$ cat src/rtl/legv8_inst_encoder_loader_if.sv
// Field-level instruction stream in, instruction-memory write port out.
// The slave side is the loader; the master side is whoever feeds programs and models memory.
interface legv8_inst_encoder_loader_if #(
   parameter int ADDR_WIDTH = 6
);
   logic                  start;
   logic [ADDR_WIDTH-1:0] start_addr;
   logic                  in_valid;
   logic                  in_ready;
   logic [2:0]            op_class;
   logic [4:0]            rd;
   logic [4:0]            rn;
   logic [4:0]            rm;
   logic [18:0]           imm;
   logic                  mem_we;
   logic [ADDR_WIDTH-1:0] mem_addr;
   logic [31:0]           mem_wdata;
   logic                  mem_ack;
   logic [ADDR_WIDTH:0]   count;
   logic                  full;
   logic                  err;

   modport slave (
      input  start, start_addr, in_valid, op_class, rd, rn, rm, imm, mem_ack,
      output in_ready, mem_we, mem_addr, mem_wdata, count, full, err
   );

   modport master (
      output start, start_addr, in_valid, op_class, rd, rn, rm, imm, mem_ack,
      input  in_ready, mem_we, mem_addr, mem_wdata, count, full, err
   );
endinterface

$ cat src/rtl/legv8_inst_encoder_loader.sv
// Encodes LEGv8 R/D/CB instructions from field descriptions and writes them
// sequentially into instruction memory, one word per accepted request.
module legv8_inst_encoder_loader #(
   parameter int ADDR_WIDTH = 6
) (
   input  logic                          clk,
   input  logic                          rst_n,
   legv8_inst_encoder_loader_if.slave    bus
);

   typedef enum logic [0:0] {
      IDLE  = 1'b0,
      WRITE = 1'b1
   } state_t;

   localparam logic [ADDR_WIDTH:0]   DEPTH_C = {1'b1, {ADDR_WIDTH{1'b0}}};
   localparam logic [ADDR_WIDTH:0]   CNT_ONE = {{ADDR_WIDTH{1'b0}}, 1'b1};
   localparam logic [ADDR_WIDTH-1:0] PTR_ONE = {{(ADDR_WIDTH-1){1'b0}}, 1'b1};
   localparam logic [2:0]            OP_ILLEGAL = 3'd7;

   state_t                state_q, state_d;
   logic [ADDR_WIDTH-1:0] ptr_q, ptr_d;
   logic [ADDR_WIDTH:0]   cnt_q, cnt_d;
   logic                  full_q, full_d;
   logic                  err_q, err_d;
   logic [31:0]           wdata_q, wdata_d;

   // Builds the 32-bit word; unused fields (shamt, op2) are forced to zero.
   function automatic logic [31:0] encode(
      input logic [2:0]  op,
      input logic [4:0]  f_rd,
      input logic [4:0]  f_rn,
      input logic [4:0]  f_rm,
      input logic [18:0] f_imm
   );
      logic [31:0] w;
      case (op)
         3'd0:    w = {11'b10001011000, f_rm, 6'b000000, f_rn, f_rd};
         3'd1:    w = {11'b11001011000, f_rm, 6'b000000, f_rn, f_rd};
         3'd2:    w = {11'b10001010000, f_rm, 6'b000000, f_rn, f_rd};
         3'd3:    w = {11'b10101010000, f_rm, 6'b000000, f_rn, f_rd};
         3'd4:    w = {11'b11111000010, f_imm[8:0], 2'b00, f_rn, f_rd};
         3'd5:    w = {11'b11111000000, f_imm[8:0], 2'b00, f_rn, f_rd};
         3'd6:    w = {8'b10110100, f_imm, f_rd};
         default: w = 32'h0000_0000;
      endcase
      return w;
   endfunction

   // State and datapath registers; reset also drops a pending write immediately.
   always_ff @(posedge clk or negedge rst_n) begin
      if (!rst_n) begin
         state_q <= IDLE;
         ptr_q   <= '0;
         cnt_q   <= '0;
         full_q  <= 1'b0;
         err_q   <= 1'b0;
         wdata_q <= 32'h0000_0000;
      end else begin
         state_q <= state_d;
         ptr_q   <= ptr_d;
         cnt_q   <= cnt_d;
         full_q  <= full_d;
         err_q   <= err_d;
         wdata_q <= wdata_d;
      end
   end

   // Next-state logic: start has priority over a transfer while idle.
   always_comb begin
      state_d = state_q;
      ptr_d   = ptr_q;
      cnt_d   = cnt_q;
      full_d  = full_q;
      err_d   = 1'b0;
      wdata_d = wdata_q;
      case (state_q)
         IDLE: begin
            if (bus.start) begin
               ptr_d  = bus.start_addr;
               cnt_d  = '0;
               full_d = 1'b0;
            end else if (bus.in_valid && !full_q) begin
               if (bus.op_class == OP_ILLEGAL) begin
                  err_d = 1'b1;
               end else begin
                  wdata_d = encode(bus.op_class, bus.rd, bus.rn, bus.rm, bus.imm);
                  state_d = WRITE;
               end
            end else begin
               state_d = IDLE;
            end
         end
         WRITE: begin
            // The pointer wraps silently; full is judged on the count alone.
            if (bus.mem_ack) begin
               state_d = IDLE;
               ptr_d   = ptr_q + PTR_ONE;
               cnt_d   = cnt_q + CNT_ONE;
               full_d  = ((cnt_q + CNT_ONE) == DEPTH_C);
            end else begin
               state_d = WRITE;
            end
         end
         default: begin
            state_d = IDLE;
         end
      endcase
   end

   // Output mapping; only in_ready depends combinationally on an input.
   always_comb begin
      bus.in_ready  = (state_q == IDLE) && !full_q && !bus.start;
      bus.mem_we    = (state_q == WRITE);
      bus.mem_addr  = ptr_q;
      bus.mem_wdata = wdata_q;
      bus.count     = cnt_q;
      bus.full      = full_q;
      bus.err       = err_q;
   end

endmodule

$ cat src/flat_wrapper.sv
// flat-port wrapper written by rule: the top's interface ports become plain ports
module legv8_inst_encoder_loader_flat 
#(
   parameter int ADDR_WIDTH = 6
)
  (clk, rst_n, bus_start, bus_start_addr, bus_in_valid, bus_op_class, bus_rd, bus_rn, bus_rm, bus_imm, bus_mem_ack, bus_in_ready, bus_mem_we, bus_mem_addr, bus_mem_wdata, bus_count, bus_full, bus_err);
  legv8_inst_encoder_loader_if #(.ADDR_WIDTH(ADDR_WIDTH)) bus_i ();
  input  logic clk;
  input  logic rst_n;
  input wire logic [$bits(bus_i.start)-1:0] bus_start;
  input wire logic [$bits(bus_i.start_addr)-1:0] bus_start_addr;
  input wire logic [$bits(bus_i.in_valid)-1:0] bus_in_valid;
  input wire logic [$bits(bus_i.op_class)-1:0] bus_op_class;
  input wire logic [$bits(bus_i.rd)-1:0] bus_rd;
  input wire logic [$bits(bus_i.rn)-1:0] bus_rn;
  input wire logic [$bits(bus_i.rm)-1:0] bus_rm;
  input wire logic [$bits(bus_i.imm)-1:0] bus_imm;
  input wire logic [$bits(bus_i.mem_ack)-1:0] bus_mem_ack;
  output wire logic [$bits(bus_i.in_ready)-1:0] bus_in_ready;
  output wire logic [$bits(bus_i.mem_we)-1:0] bus_mem_we;
  output wire logic [$bits(bus_i.mem_addr)-1:0] bus_mem_addr;
  output wire logic [$bits(bus_i.mem_wdata)-1:0] bus_mem_wdata;
  output wire logic [$bits(bus_i.count)-1:0] bus_count;
  output wire logic [$bits(bus_i.full)-1:0] bus_full;
  output wire logic [$bits(bus_i.err)-1:0] bus_err;
  assign bus_i.start = bus_start;
  assign bus_i.start_addr = bus_start_addr;
  assign bus_i.in_valid = bus_in_valid;
  assign bus_i.op_class = bus_op_class;
  assign bus_i.rd = bus_rd;
  assign bus_i.rn = bus_rn;
  assign bus_i.rm = bus_rm;
  assign bus_i.imm = bus_imm;
  assign bus_i.mem_ack = bus_mem_ack;
  assign bus_in_ready = bus_i.in_ready;
  assign bus_mem_we = bus_i.mem_we;
  assign bus_mem_addr = bus_i.mem_addr;
  assign bus_mem_wdata = bus_i.mem_wdata;
  assign bus_count = bus_i.count;
  assign bus_full = bus_i.full;
  assign bus_err = bus_i.err;
  legv8_inst_encoder_loader #(.ADDR_WIDTH(ADDR_WIDTH)) u_core (.clk(clk), .rst_n(rst_n), .bus(bus_i));
endmodule
$ cat config.mk
export PLATFORM = ihp-sg13g2
export DESIGN_NAME = legv8_inst_encoder_loader_flat
export DESIGN_NICKNAME = d
export VERILOG_FILES = /design/src/rtl/legv8_inst_encoder_loader_if.sv /design/src/rtl/legv8_inst_encoder_loader.sv /design/src/flat_wrapper.sv
export SDC_FILE = /design/constraint.sdc
export NUM_CORES = 1
export LEC_CHECK = 0
export BUFFER_PORTS_ARGS = -buffer_cell sg13g2_buf_2
export CORE_MARGIN = 17
export CORE_UTILIZATION = 40
export DETAILED_ROUTE_END_ITERATION = 8
export GPL_TIMING_DRIVEN = 1
export PLACE_DENSITY = 0.71
export SYNTH_ARGS = -nofsm -noshare
export SYNTH_HDL_FRONTEND = slang
export SYNTH_SLANG_ARGS = --single-unit
export TNS_END_PERCENT = 10
$ cat constraint.sdc
create_clock -name clk -period 1.1 [get_ports clk]
set_clock_uncertainty 0.1 [all_clocks]
set_input_delay 0.11 -clock clk [delete_from_list [all_inputs] [get_ports clk]]
set_output_delay 0.11 -clock clk [all_outputs]
set_load 0.1 [all_outputs]
==> impl_metrics.ini, run 1 <==
[status]
status = completed

[power_and_ir_drop]
power_density_nw_per_um2 = 962
p_total_mw = 5.55
internal_power_mw = 3.59
swShare_pct = 35.2
p_comb_share_pct = 34.8
power.leakage_nw = 306
clkPwrFrac_pct = 13.6
switchingPower_mw = 1.95
power_frac_seq_pct = 51.5
peakVddDrop_uv = 18100

[global_routing]
gr-total-overflow = 0
antenna_found_initial = 0
grt_pass1_vias = 2244
grt_max_degree = 9
grt_pass1_wl_um = 14800
grtUsageTotal_pct = 7.18

[floorplan]
pin_count = 97
initial_core_util_pct = 42.0
core_sq_um = 10000
taps = 0
die_width_um = 137
die-area_sq_um = 18700
die_h_um = 137
rows = 26

[worst_setup_path]
crit_fanout = 6
end_kind = flip-flop
worstRegToRegCells = 7
crit_required_ns = 1.11
reg2reg_from = u_core.bus.mem_we
reg2reg_slack_ns = 0.08
r2r_end = u_core.bus.mem_wdata[11]
timing_worst_setup_path_type = flip-flop to flip-flop
cp-start-kind = flip-flop
worstPathArrival_ns = 1.03

[sta]
fmax_mhz = 979
final.period_utilization_pct = 92.9
slew_headroom_pct = 90.9
hold_viol = 0
drv_fanout = 0
setup_violations = 0
tightestPinTransition_ns = 0.229
slew_violations = 0
min_period_ns = 1.02

[clock_tree]
cts-root-buf = buf_4
cts.reportedPaths.clkPinSlew_ns = 0.05
clock_latency_ns = 0.22
htreeDepth = 3
cts_buffers = 9
cts.sinks = 48
ctsLongestPathBuffers = 2
cts_tree = built

[synth]
synth.cell_area_sq_um = 4220
synthesis.instances = 230
synth_area_per_cell_sq_um = 18.3
ys_seq_area_share_pct = 55.8
synth_top_area_share_pct = 55.8
synth_warnings = 1
synthDistinctLibCells = 27
synth_area_leaders = dfrbpq_1 (56%), mux2_1 (6.5%), o21ai_1 (6.0%)
synth_area_leader_cell = dfrbpq_1
synth-seq-cells = 48
synth_nets = 278
synth_flop_cell = dfrbpq_1

[route]
metal3_length_um = 3800
first_iter_violations = 168
wl_metal2_um = 5900
dr.pass1.iters = 4
vias = 2145
wl_um = 9840
dr_wl_metal4_um = 147
routed.top_layer = Metal4
viasPerCell = 5.63
wl_per_cell_um = 25.8
ant_nets = 0
drc = 0

[placed_design]
io_buffer_count = 96
gp_congestion = 0.480
placed_cells_incl_taps = 350
hpwl_um = 7750

[min_path]
whs_path_depth = 3
holdCritStartpoint = bus_imm[2]
hold_path_class = input pin to flip-flop
hold_end = u_core.bus.mem_wdata[7]

[cells_and_area]
fin_nets = 424
layout-drive-gt1-share_pct = 32.5
final_cell_count_no_fill = 381
antenna_cells = 0
areaGrowthSynthToFinish_pct = 36.7
fin_util_pct = 57.3

[flow_run]
maxCapViolations = 0
state kept, by name, indices dropped and copies added, names as in the netlist:
signal,count
u_core.bus.mem_wdata,32
u_core.bus.count,7
u_core.bus.mem_addr,6
u_core.bus.err,1
u_core.bus.full,1
u_core.bus.mem_we,1
placed cells by master (no fill, tap or decap):
cell           instances
nand2_1               18
nor3_2                 1
nor3_1                 1
a21o_1                 3
and4_1                 3
nor2_2                 1
nand3_1               10
dfrbpq_1              46
dlygate4sd3_1         14
xnor2_1                4
nor2b_2                1
o21ai_1               28
nand2b_1               7
buf_16                 1
xor2_1                 6
buf_1                 34
or2_1                  1
inv_1                 13
buf_8                  6
nand4_1                1
a22oi_1               16
and2_1                 4
dfrbpq_2               2
nor2_1                13
a21oi_1               20
buf_2                 98
buf_4                 11
nand2_2                3
mux2_1                15
logic make-up after synthesis:
kind of cell,count (synthesis),synth area share [%]
buffers and inverters,26,5.85
AND/OR/NAND/NOR,64,13.1
flip-flops,48,55.8
multiplexers,15,6.46
AO/OA/AOI/OAI,67,15.3
XOR/XNOR,10,3.44
stage by stage:
stage | cell area [sq um] | TNS [ns] | hold WS (ns) | setup slack (ns)
after floorplan | 4220 | -19.13 | 0.107 | -0.556
after global placement | 5330 | 0 | 0.174 | 0.0290
after detailed placement | 5330 | 0 | 0.176 | 0.0327
after CTS | 5690 | 0 | 0.000387 | 0.0136
after global routing | 5760 | -0.0344 | 0.00285 | -0.0229
final | 5760 | 0 | 0.0134 | 0.0782
cell usage after synthesis (4+ instances only):
cell,instances
a21oi_1,20
a22oi_1,16
and2_1,4
buf_1,5
dfrbpq_1,48
inv_1,13
mux2_1,15
nand2_1,20
nand2b_1,7
nand3_1,10
nor2_1,13
o21ai_1,28
xnor2_1,4
xor2_1,6
critical path, stage by stage (launching register included):
cell,delay (ns)
dfrbpq_2,0.20
nor3_2,0.10
nand3_1,0.10
buf_4,0.10
buf_2,0.10
buf_2,0.11
nand2_1,0.05
o21ai_1,0.05
what timing repair did:
action,CTS,global route
endpoints found under the setup margin,0,28
setup buffers,0,1
hold buffers,11,3
endpoints found under the hold margin,11,2
gates resized for setup,0,3
power by group through the flow:
stage / clock (mW) / combinational (mW) / sequential (mW)
finish: 0.757 / 1.93 / 2.86
global route: 0.847 / 2.02 / 2.88
CTS: 0.781 / 1.93 / 2.86
detailed placement: 0 / 1.91 / 2.89
global placement: 0 / 1.90 / 2.88
floorplan: 0 / 0.334 / 3.97
worst max path at each step:
stage	start	to	slack, ns	cells after the start
final	u_core.bus.mem_we	u_core.bus.mem_wdata[11]	0.08	7
after global routing	u_core.bus.mem_we	u_core.bus.mem_wdata[11]	-0.02	7
after CTS	u_core.bus.mem_we	u_core.bus.mem_wdata[7]	0.01	5
after detailed placement	bus_start	u_core.bus.mem_wdata[7]	0.03	6
after global placement	bus_start	u_core.bus.mem_wdata[1]	0.03	6
after floorplan	u_core.bus.mem_we	u_core.bus.mem_wdata[16]	-0.56	5
per-layer routing:
layer	vias up	global-route usage, %
Metal5	-	0
Metal4	0	0
Metal3	28	9.97
Metal2	979	19.9
Metal1	1138	-
layout make-up:
class	instances	area, sq um
multi-input cells	156	1630
fillers	553	4290
clock buffers	16	181
flip-flops and latches	48	2360
repair buffers	148	1530
inverters	13	70.8
No activity file was read; power rests on OpenSTA's default activity.
==> run 2, diff against run 1 <==
Settings changed: CORE_UTILIZATION 40 to 50, CTS_BUF_LIST set to sg13g2_buf_4 sg13g2_buf_8 sg13g2_buf_16, PLACE_DENSITY 0.71 to 0.85.
==> run 2 against run 1 <==
Combinational power about the same. Sequential cell count unchanged. Power decreased by 0.55%. Critical path depth decreased by 1. Final cell count increased by 1.3%. Sequential share of layout area increased by 0.48 points. Sequential power about the same.
==> impl_metrics.ini, run 2 (synthesis results as in run 1) <==
[global_routing]
use_metal4_pct = 0.481
grtUsageTotal_pct = 9.03
antenna_found_initial = 0
grt_max_degree = 9
gr-total-overflow = 0
grt_pass1_vias = 2255
metal2_usage_pct = 24.8
busiest_layer = Metal2
grt_pass1_wl_um = 15500
use_metal3_pct = 12.5

[sta]
fmax_mhz = 922
setup-tns-final_ns = 0
slew_headroom_pct = 91.0
min_period_ns = 1.08
hold_viol = 0
setup_violations = 0
drv_fanout = 0
slew_violations = 0
rsz0062_at_grt = true
tightestPinTransition_ns = 0.225
final.period_utilization_pct = 98.6

[floorplan]
die_h_um = 126
initial_core_util_pct = 53.2
core_sq_um = 7930
die-area_sq_um = 15800
taps = 0
die_width_um = 126
pin_count = 97
rows = 23

[cells_and_area]
fin_nets = 429
areaGrowthSynthToFinish_pct = 35.1
largest_reg_flops = 32
antenna_cells = 0
final_cell_mix = buf_2 (99), dfrbpq_1 (46), buf_1 (35)
fin_util_pct = 71.8
layout-drive-gt1-share_pct = 31.3
final_common_cell = buf_2

[status]
status = completed

[worst_setup_path]
slowest_stage = dfrbpq_2
crit_buf_inv = 2
crit_fanout = 8
critical_path.max_stage_delay_ns = 0.20
worstPathArrival_ns = 1.09
crit_family = simple AND/OR/NAND/NOR gates
timing_worst_setup_path_type = flip-flop to flip-flop
cp-start-kind = flip-flop
crit_required_ns = 1.11
end_kind = flip-flop
cp_cell_sequence = nor3_2, nand3_1, buf_4, buf_1, nand2_1, o21ai_1

[route]
drc = 0
wl_um = 10500
ant_nets = 0
vias = 2221
wl_per_cell_um = 27.1
viasPerCell = 5.75
first_iter_violations = 112
dr.pass1.iters = 4

[clock_tree]
cts-root-buf = buf_4
cts.reportedPaths.clkPinSlew_ns = 0.05
clock_latency_ns = 0.23
cts_buffers = 9
cts.sinks = 48
ctsLongestPathBuffers = 2
htreeDepth = 3
cts_tree = built

[placed_design]
hpwl_um = 8150
gp_congestion = 0.510
io_buffer_count = 96

[flow_run]
maxCapViolations = 0

[power_and_ir_drop]
power.leakage_nw = 181
power_density_nw_per_um2 = 968
peakVddDrop_uv = 9960

[min_path]
hold_path_class = input pin to flip-flop
==> run 2: changes by cell type in the layout (fill, tap and decap cells not counted), sizes merged <==
cell	change
inv	+7
buf	-1
dlygate4sd3	-1
==> run 2: area by class of cell <==
| cell class | instances | area [sq um] |
|---|---|---|
| inverters | 13 | 70.8 |
| clock buffers | 9 | 131 |
| repair buffers | 153 | 1480 |
| clock inverters | 7 | 38.1 |
| multi-input cells | 156 | 1620 |
| flip-flops and latches | 48 | 2360 |
| fillers | 363 | 2230 |
==> run 2: path summary, 6_finish.rpt <==
check,from,end,slack [ns],depth (start not counted)
max,u_core.bus.full,u_core.bus.mem_wdata[7],0.02,6
min,bus_mem_ack,u_core.bus.mem_addr[0],0.01,3
max reg2reg,u_core.bus.full,u_core.bus.mem_wdata[7],0.02,6
min reg2reg,u_core.bus.mem_wdata[12],u_core.bus.mem_wdata[12],0.18,2
max in group asynchronous,rst_n,u_core.bus.mem_wdata[18],0.56,3
min in group asynchronous,rst_n,u_core.bus.err,0.02,1
==> run 2: metrics by stage <==
step / power [mW] / setup slack [ns] / area (sq um) / hold WS (ns) / cells
2_1_floorplan: 4.31 / -0.556 / 4220 / 0.107 / 230
3_3_place_gp: 4.75 / 0.0749 / 5290 / 0.171 / 356
3_5_place_dp: 4.79 / 0.0502 / 5290 / 0.175 / 356
4_1_cts: 5.52 / 0.0375 / 5670 / 0.000951 / 385
5_1_grt: 5.69 / -0.0301 / 5700 / 0.00509 / 386
6_report: 5.52 / 0.0152 / 5700 / 0.0134 / 386
==> run 2: tightest hold or removal path, delay by kind of cell <==
| family | cells | cell delay [ns] |
|---|---|---|
| compound gates | 1 | 0.06 |
| xor+xnor | 1 | 0.07 |
| buf+inv | 1 | 0.07 |
==> run 2: report_power, final <==
group	switching (mW)	internal, mW
sequential	0.128	2.74
clock	0.399	0.321
combinational	1.46	0.459
total	1.99	3.52
==> run 2: layer usage <==
metal / part of all wire (%) / up-vias / wire (um)
Metal5: 0 / - / 0
Metal4: 4.4 / 0 / 459
Metal3: 39 / 82 / 4090
Metal2: 57 / 994 / 5930
Metal1: - / 1145 / -
==> run 2: timing repair <==
action / in CTS / in global routing
setup buffers: 0 / 1
endpoints found under the setup margin: 0 / 19
hold endpoints to repair: 12 / 0
hold buffers: 13 / 0
resized for setup: 0 / 5
==> run 3, diff against run 2 <==
Settings changed: ABC_AREA set to 1, CORE_UTILIZATION 50 to 49.
==> run 3 against run 2 <==
Count of clock-buffer cells in the layout did not move. Die area shrank 2.0%. Register-to-register slack better by 0.04 ns. Sequential share of layout area increased by 0.20 points.
==> impl_metrics.ini, run 3 <==
[floorplan]
core_sq_um = 7850
rows = 23
die-area_sq_um = 15500
taps = 0
die_width_um = 125
die_h_um = 125
pin_count = 97
initial_core_util_pct = 51.2

[worst_setup_path]
slowest_stage = dlygate4sd3_1
reg2reg_slack_ns = 0.06
path_common_cell = dlygate4sd3_1
crit_required_ns = 1.11
r2r_end = u_core.bus.mem_wdata[0]
crit_family = buffers and inverters
reg2reg_from = u_core.bus.full
cp.depth = 5
cp_cell_sequence = dlygate4sd3_1, buf_2, a22oi_1, dlygate4sd3_1, o21ai_1
crit_path_start = bus_rn[0]
worstRegToRegCells = 5
crit_buf_inv = 3
cp-start-kind = input pin
critical_path.max_stage_delay_ns = 0.40
worstSetupEndpoint = u_core.bus.mem_wdata[5]
crit_fanout = 1
worstPathArrival_ns = 1.07
end_kind = flip-flop
timing_worst_setup_path_type = input pin to flip-flop

[sta]
fmax_mhz = 936
drv_fanout = 0
slew_violations = 0
hold_viol = 0
tightestPinTransition_ns = 0.237
setup_violations = 0
final.period_utilization_pct = 97.2
slew_headroom_pct = 90.6
rsz0062_at_grt = true
worst_slack_ns = 0.0312
min_period_ns = 1.07

[placed_design]
gp_congestion = 0.560
pre_cts_slack_ns = 0.0243
io_buffer_count = 96
hpwl_um = 7280

[route]
wl_metal2_um = 5500
first_iter_violations = 102
routed.top_layer = Metal4
wl_per_cell_um = 24.3
vias = 2185
dr.pass1.iters = 4
ant_nets = 0
viasPerCell = 5.59
drc = 0
dr_wl_metal4_um = 391
metal3_length_um = 3620
wl_um = 9510

[power_and_ir_drop]
switchingPower_mw = 1.99
power_frac_seq_pct = 52.1
power.leakage_nw = 184
p_total_mw = 5.52
p_comb_share_pct = 35.2
internal_power_mw = 3.53
peakVddDrop_uv = 7100
swShare_pct = 36.1
power_density_nw_per_um2 = 974
clkPwrFrac_pct = 12.7

[clock_tree]
cts-root-buf = buf_4
cts_tree = built
clock_latency_ns = 0.22
cts.sinks = 48
cts.reportedPaths.clkPinSlew_ns = 0.05
cts_buffers = 9
htreeDepth = 3
ctsLongestPathBuffers = 2

[status]
status = completed

[synth]
synthesis.instances = 228
synth.cell_area_sq_um = 4020
yosysMostFrequentCell = dfrbpq_1
synth_area_per_cell_sq_um = 17.6
synth_nets = 276
synth_warnings = 1
synth_area_leader_cell = dfrbpq_1
ys_seq_area_share_pct = 58.5
synth_commonest_cells = dfrbpq_1 (48), nand2_1 (36), o21ai_1 (25), inv_1 (22), nor2_1 (21)
synthDistinctLibCells = 26
synth_flop_cell = dfrbpq_1
synth_top_area_share_pct = 58.5
synth-seq-cells = 48
synth_area_leaders = dfrbpq_1 (59%), nand2_1 (6.5%), o21ai_1 (5.6%)

[global_routing]
gr-total-overflow = 0
grtUsageTotal_pct = 8.34
grt_pass1_vias = 2144
grt_pass1_wl_um = 14200
grt_max_degree = 9
antenna_found_initial = 0

[cells_and_area]
fin_nets = 434
final_cell_mix = buf_2 (103), dfrbpq_1 (46), nand2_1 (36)
final_common_cell = buf_2
antenna_cells = 0
layout-drive-gt1-share_pct = 34.3
areaGrowthSynthToFinish_pct = 41.1
largest_reg_flops = 32

[flow_run]
maxCapViolations = 0

[min_path]
hold_path_class = input pin to async pin
run 3: metal layers:
layer | vias up | GRT usage (%)
Metal5 | - | 0
Metal4 | 0 | 0.458
Metal3 | 62 | 11.1
Metal2 | 991 | 23.4
Metal1 | 1132 | -
run 3: logic make-up after synthesis:
kind of cell | synth area share, %
DFF | 58.5
buffers and inverters | 6.96
AOI/OAI and AO/OA | 16.0
muxes | 2.26
and+or+nand+nor | 16.3
run 3: repair_timing:
item                                   4_1_cts  5_1_grt
setup buffers                                0        6
endpoints found under the hold margin       20        2
gates resized for setup                      0       13
setup endpoints to repair                    0       24
hold buffers                                21        2
run 3: power by group through the flow:
stage          clock network (mW)  logic (mW)  registers, mW
4_1_cts                     0.723        1.90           2.87
6_report                    0.703        1.94           2.88
5_1_grt                     0.786        2.02           2.90
3_5_place_dp                    0        1.85           2.90
2_1_floorplan                   0       0.329           3.98
3_3_place_gp                    0        1.83           2.90
run 3: worst reg2reg max path: cells and delay by family (launching register included):
family	cells	stage delay [ns]
buf+inv	2	0.22
simple gates	2	0.27
mux	1	0.14
flops	1	0.20
run 3: per-stage QoR:
step	hold WS [ns]	cell area (sq um)	std cells	TNS (ns)	util, %
floorplan	0.0911	4040	228	-19.83	-
global placement	0.171	5020	346	0	64.0
detailed placement	0.175	5020	346	0	64.0
CTS	0.00164	5540	383	0	70.6
global route	0.00180	5670	391	-0.0388	72.2
finish	0.0116	5670	391	0	72.2
run 3: worst min-delay path by stage:
stage | start | to | slack (ns)
4_1_cts | bus_imm[3] | u_core.bus.mem_wdata[8] | 0.002
6_report | rst_n | u_core.bus.count[6] | 0.01
3_3_place_gp | u_core.bus.mem_wdata[27] | u_core.bus.mem_wdata[27] | 0.17
3_5_place_dp | u_core.bus.mem_wdata[27] | u_core.bus.mem_wdata[27] | 0.18
2_1_floorplan | bus_op_class[2] | u_core.bus.mem_wdata[25] | 0.09
5_1_grt | bus_imm[4] | u_core.bus.mem_wdata[9] | 0.002
run 3: cell type report:
class	instances	area [sq um]
multi-input cells	149	1400
flip-flops and latches	48	2360
inverters	24	149
clock buffers	9	131
repair buffers	154	1600
fillers	341	2180
clock inverters	7	38.1
